### config.mk
export PLATFORM = asap7
export DESIGN_NAME = brc_issue_queue_flat
export DESIGN_NICKNAME = d
export VERILOG_FILES = /design/src/rtl/brc_issue_queue_pkg.sv /design/src/rtl/brc_issue_queue_if.sv /design/src/rtl/brc_issue_queue_brc.sv /design/src/rtl/brc_issue_queue.sv /design/src/flat_wrapper.sv
export SDC_FILE = /design/constraint.sdc
export NUM_CORES = 2
export LEC_CHECK = 0
export ABC_AREA = 1
export BUFFER_PORTS_ARGS = -buffer_cell BUFx3_ASAP7_75t_R
export CAP_MARGIN = 0
export CORE_MARGIN = 1
export CORE_UTILIZATION = 50
export CORNER = WC
export CTS_CLUSTER_DIAMETER = 50
export DETAILED_ROUTE_END_ITERATION = 10
export GPL_ROUTABILITY_DRIVEN = 1
export PLACE_DENSITY = 0.72
export SETUP_SLACK_MARGIN = 30.0
export SYNTH_ARGS = -nofsm -noshare
export SYNTH_HDL_FRONTEND = slang
export SYNTH_HIERARCHICAL = 1
export SYNTH_MINIMUM_KEEP_SIZE = 0
export SYNTH_SLANG_ARGS = --single-unit
### constraint.sdc
# times in ps, capacitances in fF
create_clock -name clk -period 1070 [get_ports clk]
set_input_delay 214 -clock clk [delete_from_list [all_inputs] [get_ports clk]]
set_output_delay 214 -clock clk [all_outputs]
set_load 0.5 [all_outputs]
### src/rtl/brc_issue_queue_pkg.sv
// Shared execute/resolve types for the branch issue queue: operand width,
// comparator functions and the packed queue entry.
package brc_issue_queue_pkg;

  localparam int XLEN     = 32;
  localparam int IQ_TAG_W = 5;

  typedef logic [XLEN-1:0] xlen_t;
  typedef logic            bool;

  localparam bool TRUE  = 1'b1;
  localparam bool FALSE = 1'b0;

  typedef enum logic [2:0] {
    BRC_BEQ  = 3'd0,
    BRC_BNE  = 3'd1,
    BRC_BLT  = 3'd2,
    BRC_BGE  = 3'd3,
    BRC_BLTU = 3'd4,
    BRC_BGEU = 3'd5,
    BRC_JUMP = 3'd6
  } brc_fun_t;

  typedef struct packed {
    brc_fun_t                     fun;
    xlen_t [1:0]                  ops;
    logic  [1:0]                  rdy;
    logic  [1:0][IQ_TAG_W-1:0]    src_tag;
    logic  [IQ_TAG_W-1:0]         rob_tag;
    xlen_t                        pc;
    xlen_t                        target;
    logic                         pred_taken;
  } brc_iq_entry_t;

endpackage

### src/rtl/brc_issue_queue_if.sv
// Dispatch, result-broadcast and resolution signals of the branch issue queue.
// The queue itself uses the slave modport.
interface brc_issue_queue_if
  import brc_issue_queue_pkg::*;
#(
  parameter int TAG_W = IQ_TAG_W
);
  logic                   flush;
  logic                   enq_valid;
  logic                   enq_ready;
  brc_fun_t               enq_fun;
  xlen_t [1:0]            enq_ops;
  logic  [1:0]            enq_rdy;
  logic  [1:0][TAG_W-1:0] enq_src_tag;
  logic  [TAG_W-1:0]      enq_rob_tag;
  xlen_t                  enq_pc;
  xlen_t                  enq_target;
  logic                   enq_pred_taken;
  logic                   cdb_valid;
  logic  [TAG_W-1:0]      cdb_tag;
  xlen_t                  cdb_data;
  logic                   res_valid;
  logic                   res_ready;
  logic  [TAG_W-1:0]      res_rob_tag;
  logic                   res_taken;
  logic                   res_mispredict;
  xlen_t                  res_redirect;

  modport master (
    output flush, enq_valid, enq_fun, enq_ops, enq_rdy, enq_src_tag, enq_rob_tag,
           enq_pc, enq_target, enq_pred_taken, cdb_valid, cdb_tag, cdb_data, res_ready,
    input  enq_ready, res_valid, res_rob_tag, res_taken, res_mispredict, res_redirect
  );

  modport slave (
    input  flush, enq_valid, enq_fun, enq_ops, enq_rdy, enq_src_tag, enq_rob_tag,
           enq_pc, enq_target, enq_pred_taken, cdb_valid, cdb_tag, cdb_data, res_ready,
    output enq_ready, res_valid, res_rob_tag, res_taken, res_mispredict, res_redirect
  );

endinterface

### src/rtl/brc_issue_queue_brc.sv
// Branch comparator: purely combinational verdict for one micro-op.
module brc
  import brc_issue_queue_pkg::*;
(
  input  logic     valid,
  input  brc_fun_t fun,
  input  xlen_t    op_a,
  input  xlen_t    op_b,
  output logic     taken
);

  always_comb begin
    taken = 1'b0;
    if (valid) begin
      case (fun)
        BRC_BEQ:  taken = (op_a == op_b);
        BRC_BNE:  taken = (op_a != op_b);
        BRC_BLT:  taken = ($signed(op_a) <  $signed(op_b));
        BRC_BGE:  taken = ($signed(op_a) >= $signed(op_b));
        BRC_BLTU: taken = (op_a <  op_b);
        BRC_BGEU: taken = (op_a >= op_b);
        BRC_JUMP: taken = 1'b1;
        default:  taken = 1'b0;
      endcase
    end
  end

endmodule

### src/rtl/brc_issue_queue.sv
// Collapsing branch issue queue: captures operands from the CDB, issues the
// oldest ready entry through the comparator and registers the resolution.
module brc_issue_queue
  import brc_issue_queue_pkg::*;
#(
  parameter int DEPTH = 4,
  parameter int TAG_W = IQ_TAG_W
)(
  input  logic              clk,
  input  logic              rst_n,
  brc_issue_queue_if.slave  io
);

  localparam int CNT_W = $clog2(DEPTH + 1);
  typedef logic [CNT_W-1:0] cnt_t;

  brc_iq_entry_t    entries_q [DEPTH];
  brc_iq_entry_t    entries_d [DEPTH];
  brc_iq_entry_t    woken     [DEPTH];
  brc_iq_entry_t    incoming;
  brc_iq_entry_t    sel_entry;
  cnt_t             count_q, count_d;
  cnt_t             sel_idx, enq_slot;
  bool              sel_found, issue, enq_fire, enq_ready;
  logic             brc_taken;
  logic             res_valid_q, res_valid_d;
  logic             res_taken_q, res_taken_d;
  logic             res_mispredict_q, res_mispredict_d;
  logic [TAG_W-1:0] res_rob_tag_q, res_rob_tag_d;
  xlen_t            res_redirect_q, res_redirect_d;

  function automatic brc_iq_entry_t wake(input brc_iq_entry_t e, input logic cv,
                                         input logic [TAG_W-1:0] ct, input xlen_t cd);
    brc_iq_entry_t w;
    w = e;
    for (int k = 0; k < 2; k++) begin
      if (!e.rdy[k] && cv && (e.src_tag[k] == ct)) begin
        w.ops[k] = cd;
        w.rdy[k] = 1'b1;
      end
    end
    return w;
  endfunction

  // Scan downward so the lowest (oldest) ready index wins.
  function automatic cnt_t oldest_ready(input brc_iq_entry_t q [DEPTH], input cnt_t cnt,
                                        output bool found);
    cnt_t idx;
    idx   = '0;
    found = FALSE;
    for (int i = DEPTH - 1; i >= 0; i--) begin
      if ((cnt_t'(i) < cnt) && (q[i].rdy == 2'b11)) begin
        idx   = cnt_t'(i);
        found = TRUE;
      end
    end
    return idx;
  endfunction

  always_comb begin
    sel_found = FALSE;
    sel_idx   = oldest_ready(entries_q, count_q, sel_found);
    sel_entry = entries_q[0];
    for (int i = 0; i < DEPTH; i++) begin
      if (cnt_t'(i) == sel_idx) sel_entry = entries_q[i];
    end
    issue     = sel_found && (!res_valid_q || io.res_ready);
    enq_ready = (count_q < cnt_t'(DEPTH));
    enq_fire  = io.enq_valid && enq_ready;
    enq_slot  = count_q - cnt_t'(issue);
  end

  brc u_brc (
    .valid (sel_found),
    .fun   (sel_entry.fun),
    .op_a  (sel_entry.ops[0]),
    .op_b  (sel_entry.ops[1]),
    .taken (brc_taken)
  );

  always_comb begin
    incoming            = '0;
    incoming.fun        = io.enq_fun;
    incoming.ops        = io.enq_ops;
    incoming.rdy        = io.enq_rdy;
    incoming.src_tag    = io.enq_src_tag;
    incoming.rob_tag    = io.enq_rob_tag;
    incoming.pc         = io.enq_pc;
    incoming.target     = io.enq_target;
    incoming.pred_taken = io.enq_pred_taken;
    incoming            = wake(incoming, io.cdb_valid, io.cdb_tag, io.cdb_data);

    for (int i = 0; i < DEPTH; i++) begin
      woken[i] = wake(entries_q[i], io.cdb_valid, io.cdb_tag, io.cdb_data);
    end

    // Entries above the issued slot collapse down, carrying this cycle's wakeups.
    for (int i = 0; i < DEPTH; i++) begin
      entries_d[i] = woken[i];
      if (issue && (cnt_t'(i) >= sel_idx)) entries_d[i] = woken[(i < DEPTH - 1) ? i + 1 : i];
      if (enq_fire && (cnt_t'(i) == enq_slot)) entries_d[i] = incoming;
    end
    count_d = count_q + cnt_t'(enq_fire) - cnt_t'(issue);

    res_valid_d      = res_valid_q;
    res_rob_tag_d    = res_rob_tag_q;
    res_taken_d      = res_taken_q;
    res_mispredict_d = res_mispredict_q;
    res_redirect_d   = res_redirect_q;
    if (issue) begin
      res_valid_d      = 1'b1;
      res_rob_tag_d    = sel_entry.rob_tag;
      res_taken_d      = brc_taken;
      res_mispredict_d = (brc_taken != sel_entry.pred_taken);
      res_redirect_d   = brc_taken ? sel_entry.target : sel_entry.pc + xlen_t'(4);
    end else if (io.res_ready) begin
      res_valid_d = 1'b0;
    end

    if (io.flush) begin
      count_d     = '0;
      res_valid_d = 1'b0;
    end
  end

  always_ff @(posedge clk or negedge rst_n) begin
    if (!rst_n) begin
      for (int i = 0; i < DEPTH; i++) entries_q[i] <= '0;
      count_q          <= '0;
      res_valid_q      <= 1'b0;
      res_rob_tag_q    <= '0;
      res_taken_q      <= 1'b0;
      res_mispredict_q <= 1'b0;
      res_redirect_q   <= '0;
    end else begin
      for (int i = 0; i < DEPTH; i++) entries_q[i] <= entries_d[i];
      count_q          <= count_d;
      res_valid_q      <= res_valid_d;
      res_rob_tag_q    <= res_rob_tag_d;
      res_taken_q      <= res_taken_d;
      res_mispredict_q <= res_mispredict_d;
      res_redirect_q   <= res_redirect_d;
    end
  end

  assign io.enq_ready      = enq_ready;
  assign io.res_valid      = res_valid_q;
  assign io.res_rob_tag    = res_rob_tag_q;
  assign io.res_taken      = res_taken_q;
  assign io.res_mispredict = res_mispredict_q;
  assign io.res_redirect   = res_redirect_q;

endmodule

### src/flat_wrapper.sv
// flat-port wrapper written by rule: the top's interface ports become plain ports
module brc_issue_queue_flat import brc_issue_queue_pkg::*;
#(
  parameter int DEPTH = 4,
  parameter int TAG_W = IQ_TAG_W
)
  (clk, rst_n, io_flush, io_enq_valid, io_enq_fun, io_enq_ops, io_enq_rdy, io_enq_src_tag, io_enq_rob_tag, io_enq_pc, io_enq_target, io_enq_pred_taken, io_cdb_valid, io_cdb_tag, io_cdb_data, io_res_ready, io_enq_ready, io_res_valid, io_res_rob_tag, io_res_taken, io_res_mispredict, io_res_redirect);
  brc_issue_queue_if #(.TAG_W(TAG_W)) io_i ();
  input  logic clk;
  input  logic rst_n;
  input wire logic [$bits(io_i.flush)-1:0] io_flush;
  input wire logic [$bits(io_i.enq_valid)-1:0] io_enq_valid;
  input wire logic [$bits(io_i.enq_fun)-1:0] io_enq_fun;
  input wire logic [$bits(io_i.enq_ops)-1:0] io_enq_ops;
  input wire logic [$bits(io_i.enq_rdy)-1:0] io_enq_rdy;
  input wire logic [$bits(io_i.enq_src_tag)-1:0] io_enq_src_tag;
  input wire logic [$bits(io_i.enq_rob_tag)-1:0] io_enq_rob_tag;
  input wire logic [$bits(io_i.enq_pc)-1:0] io_enq_pc;
  input wire logic [$bits(io_i.enq_target)-1:0] io_enq_target;
  input wire logic [$bits(io_i.enq_pred_taken)-1:0] io_enq_pred_taken;
  input wire logic [$bits(io_i.cdb_valid)-1:0] io_cdb_valid;
  input wire logic [$bits(io_i.cdb_tag)-1:0] io_cdb_tag;
  input wire logic [$bits(io_i.cdb_data)-1:0] io_cdb_data;
  input wire logic [$bits(io_i.res_ready)-1:0] io_res_ready;
  output wire logic [$bits(io_i.enq_ready)-1:0] io_enq_ready;
  output wire logic [$bits(io_i.res_valid)-1:0] io_res_valid;
  output wire logic [$bits(io_i.res_rob_tag)-1:0] io_res_rob_tag;
  output wire logic [$bits(io_i.res_taken)-1:0] io_res_taken;
  output wire logic [$bits(io_i.res_mispredict)-1:0] io_res_mispredict;
  output wire logic [$bits(io_i.res_redirect)-1:0] io_res_redirect;
  assign io_i.flush = io_flush;
  assign io_i.enq_valid = io_enq_valid;
  assign io_i.enq_fun = io_enq_fun;
  assign io_i.enq_ops = io_enq_ops;
  assign io_i.enq_rdy = io_enq_rdy;
  assign io_i.enq_src_tag = io_enq_src_tag;
  assign io_i.enq_rob_tag = io_enq_rob_tag;
  assign io_i.enq_pc = io_enq_pc;
  assign io_i.enq_target = io_enq_target;
  assign io_i.enq_pred_taken = io_enq_pred_taken;
  assign io_i.cdb_valid = io_cdb_valid;
  assign io_i.cdb_tag = io_cdb_tag;
  assign io_i.cdb_data = io_cdb_data;
  assign io_i.res_ready = io_res_ready;
  assign io_enq_ready = io_i.enq_ready;
  assign io_res_valid = io_i.res_valid;
  assign io_res_rob_tag = io_i.res_rob_tag;
  assign io_res_taken = io_i.res_taken;
  assign io_res_mispredict = io_i.res_mispredict;
  assign io_res_redirect = io_i.res_redirect;
  brc_issue_queue #(.DEPTH(DEPTH), .TAG_W(TAG_W)) u_core (.clk(clk), .rst_n(rst_n), .io(io_i));
endmodule
Word level (Yosys, flattened, before mapping)
Cells that the tools add are included.
{ "word_totals": {"wordCells": 190, "inputBits": 192, "mem_bits_rw": 0, "mem_count": 0, "out_inout_bits": 41, "rom_bits": 0, "regBits": 639, "latchBits": 0} }
{ "classes": {"order_cmp": 12, "add_sub_neg": 4, "n_div": 0, "muxes": 45, "bitwise_logic": 0, "n_reduce_logical": 53, "mul": 0, "eq_ne": 29, "shifts": 0} }
{ "op_table": {"columns": ["op", "n"], "rows": [
  ["$mux 149", 9],
  ["$mux 32", 11],
  ["$mux 146", 1],
  ["$ge 32x32->1", 2],
  ["$lt 32x32->1", 2],
  ["$eq 5x5->1", 10],
  ["$logic_and 1x1->1", 33],
  ["$add 32x3->32 const B", 1],
  ["$eq 32x32->1", 1],
  ["$ne 32x32->1", 1],
  ["$mux 1", 18],
  ["$logic_not 1->1", 11],
  ["$eq 3x3->1 const B", 3],
  ["$reduce_bool 3->1", 3],
  ["$eq 2x2->1 const B", 4],
  ["$mux 2", 4],
  ["$pmux 1 s7", 1],
  ["$eq 2x3->1 const A", 2],
  ["$eq 3x2->1 const B", 2],
  ["$logic_not 3->1", 2],
  ["$lt 1x3->1 const A", 2],
  ["$lt 2x3->1 const A", 2],
  ["$reduce_bool 2->1", 3],
  ["$sub 3x1->3", 2],
  ["other kinds (11)", 13]
]} }

Depth between registers and ports, before layout
{ "logic_depth": {"depth_word": 14, "mapped_depth": 32, "ltp_nobuf": 25} }

Modules after synthesis
Netlist, hierarchy kept.
{ "by_module_without_submodules": {"columns": ["module", "n_inst", "seq_area_each_um2", "cells_each", "area_per_inst_um2"], "rows": [
  ["brc_issue_queue", 1, 242.232, 5483, 659.293],
  ["brc", 1, 0.000, 284, 27.279]
]} }

Worst setup path before layout
No wires, ideal clock.
{ "synth_path": {"path_type": "register -> register", "from": "register u_core.count_q[2]", "to": "register u_core.res_redirect_q[18], in the netlist u_core/io.res_redirect[18]", "arrival_ps": 1210.0, "path_stages_with_launch": 31, "path_slack_ps": -177.2, "setup_ps": 37.1, "path_cell_list": "DFFASRHQNx1 > BUFx4f > NAND2x1 > OAI21x1 > BUFx3 > NAND2x2 > BUFx2 > BUFx2 > BUFx2 > BUFx2 > NOR2x1 > AO21x1 > AO21x1 > AO21x1 > XNOR2x1 > NAND2x2 > INVx1 > NAND2x1 > NOR2x1 > NAND2x2 > OAI21x1 > OAI21x1 > NOR2x1 > NOR2x1 > AOI21x1 > BUFx2 > INVx1 > NOR2x1 > BUFx2 > AO32x1 > AOI21x1"} }
{ "synth_rtl": {"columns": ["item", "line_no", "rtl"], "rows": [
  ["start, declared", "brc_issue_queue.sv:22", "cnt_t count_q, count_d;"],
  ["start signal, assigned", "brc_issue_queue.sv:137", "count_q <= count_d;"],
  ["end signal, assigned", "brc_issue_queue.sv:142", "res_redirect_q <= res_redirect_d;"],
  ["end, declared", "brc_issue_queue.sv:30", "xlen_t res_redirect_q, res_redirect_d;"]
]} }

==> qor.yml <==
status: "finished, final reports clean"
synth_flop_cell: "DFFASRHQNx1"
rsz0062_at_grt: "true"
die_x_um: 39.1
slowest_delay_ps: 110
avgSynthCellArea_um2: 0.119
synthesis.area_um2: 687
clock_latency_ps: 153
layout.nets: 6608
startpoint_type: "register"
intPower_w: 0.00245
cts.path.max_buffers: 3
gp_congestion: 0.598
cts_tree: "built"
cts_max_level: 2
fin_crit_ps: 1019
p_total_w: 0.00447
arrival_ps: 1130
grt_first_pass_wirelength_mm: 28.3
p_seq_share_pct: 24.6
worstSetupPathType: "reg -> reg"
p_sw_w: 0.00202
holdCritPathClass: "in -> async"
synth_top_area_cell: "DFFASRHQNx1"
synthArstFlopShare_pct: 100
final_cell_mix: "AO21x1, NOR2x1, AND3x1"
leakage_nw: 7610
postSynthCellCount: 5767
start_util_pct: 50.5
finalCritPeriodShare_pct: 95.2
required_ps: 1181
grt.overflow.total: 0
vias: 55200
synth_seq_area_share_pct: 35.3
grt_usage_pct: 14.7
pin_count: 233
drv_slew: 0
syn2layout_area_growth_pct: 9.36
hpwl_mm: 12.4
cp_num_buf_inv: 5
grt_max_degree: 94
ir_drop_mv: 5.96
slew-limit-headroom_pct: 8.54
finClkSkew_ps: 18.9
drive_gt1_share_pct: 16.2
antenna_left: 0
die_h_um: 39.1
place.port_buffers: 232
crit_fanout: 13
worstMarginPinSlew_ps: 293
drc: 0
setup_tns_ps: 0
max_freq_mhz: 981
rows: 136
clk_pin_slew_ps: 23
power.share.switching_pct: 45.1
ys_seq_elements: 639
num_antenna_cells: 0
setup_viol: 0
wire_per_inst_um: 2.85
core_um2: 1360
synth_warnings: 34
powerDensity_nw_per_um2: 5960
critPathSlowestCell: "DFFASRHQNx1"
p_comb_share_pct: 65.0
drt_iter0_drc: 1327
pwr-share-clk_pct: 10.4
cts_root_buffer: "BUFx8"
cts_buffers: 41
clock-sinks: 639
path_delay_family: "simple AND/OR/NAND/NOR gates"
cpMostUsedCell: "NAND2x2"
max_cap_violations: 0
utilization_pct: 55.3
critical_path.endpoint_type: "register"
dr.pass1.iters: 4
synth.area.top_cells: "DFFASRHQNx1, AO21x1, NOR2x1"
hold_viol: 0
synth_top_area_share_pct: 35.3
die-area_um2: 1530
grt_pass1_vias: 48200
ys_types: 39
final_common_cell: "AO21x1"
totalWireLength_mm: 19.4
routed_via_density: 8.13
-- synthesized netlist by cell type, drive strengths merged, types with 4 or more instances --
library cell / number
AO21: 868
NOR2: 761
AND3: 657
DFFASRHQN: 639
INV: 633
BUF: 450
NAND2: 366
AND2: 345
AOI21: 342
OR3: 266
OAI21: 151
OA21: 67
AOI22: 47
XNOR2: 45
NAND3: 25
OA211: 25
XOR2: 19
AO22: 11
AO32: 11
OAI22: 8
AO221: 7
OR5: 5
OA22: 4
-- logic make-up (layout without fill, tap and decap cells) --
kind of cell,count (synthesis),in the layout,synth area share (%)
AOI/OAI and AO/OA,1542,1542,22.7
xor gates and xnor gates,64,64,1.52
adders and majority gates,1,1,0.0297
buffers and inverters,1083,1124,8.90
DFF,639,639,35.3
other,1,639,0.00637
and+or+nand+nor,2437,2437,31.6
-- metrics by stage --
step,std cells,cell area [um^2],hold WS (ps),setup WS (ps)
2_1_floorplan,6405,717,79.1,30.8
3_3_place_gp,6693,729,83.7,42.0
3_5_place_dp,6693,729,84.6,23.7
4_1_cts,6771,748,67.2,30.0
5_1_grt,6787,751,61.4,18.5
6_report,6787,751,72.2,50.8
-- registers in the layout (all words and copies together) (netlist names) --
| register | count |
|---|---|
| u_core/io.res_rob_tag | 5 |
| u_core/entries_q | 596 |
| u_core/io.res_valid | 1 |
| u_core/io.res_redirect | 32 |
| u_core/io.res_taken | 1 |
| u_core/io.res_mispredict | 1 |
| u_core/count_q | 3 |
-- power groups by stage --
stage          logic (W)  registers (W)  clock network, W
5_1_grt          0.00302        0.00111          0.000481
3_3_place_gp     0.00282        0.00111                 0
2_1_floorplan    0.00246        0.00108                 0
3_5_place_dp     0.00285        0.00111                 0
6_report         0.00291        0.00110          0.000466
4_1_cts          0.00286        0.00110          0.000463
-- worst reg2reg max path, delay by kind of cell (launching register included) --
family	cells	stage delay, ps
buf+inv	5	172
compound gates	9	297
xor+xnor	1	57
flops	1	110
simple gates	12	343
-- metal layers --
metal	up-vias	global-route usage, %	wire length (um)
M1	19500	-	-
M2	30500	34.4	6270
M7	-	0.109	16
M6	4	0	7
M3	4848	31.3	9760
M4	332	3.49	2820
M5	12	2.43	472
-- cell type report --
type                            instances  area, um^2
Fill cell                            7405         607
Multi-Input combinational cell       4044         384
Sequential cell                       639         242
Timing Repair Buffer                  416        40.7
Inverter                              633        28.4
Tie cell                              639        27.9
Clock buffer                           59        15.6
Tap cell                              341        9.94
Clock inverter                         15        2.17
Timing Repair inverter                  1      0.0875
-- timing repair --
| action | 4_1_cts | 5_1_grt |
|---|---|---|
| resized for setup | 12 | 39 |
| endpoints found under the setup margin | 16 | 29 |
| hold buffers | 0 | 0 |
| setup buffers | 3 | 11 |
| pin swaps | 4 | 22 |
| cloned | 1 | 5 |
-- worst paths after layout --
kind                                                 from  cells after the start  slack [ps]                          to
worst max-delay path                    u_core/count_q[1]                     27          51   u_core/io.res_redirect[1]
worst min-delay path                                rst_n                      1          72       u_core/entries_q[402]
worst max register to register          u_core/count_q[1]                     27          51   u_core/io.res_redirect[1]
worst min register to register  u_core/io.res_redirect[3]                      1          85   u_core/io.res_redirect[3]
max in group asynchronous                           rst_n                      3         671  u_core/io.res_redirect[24]
min in group clk                u_core/io.res_redirect[3]                      1          85   u_core/io.res_redirect[3]
(Power assumes the default switching activity.)
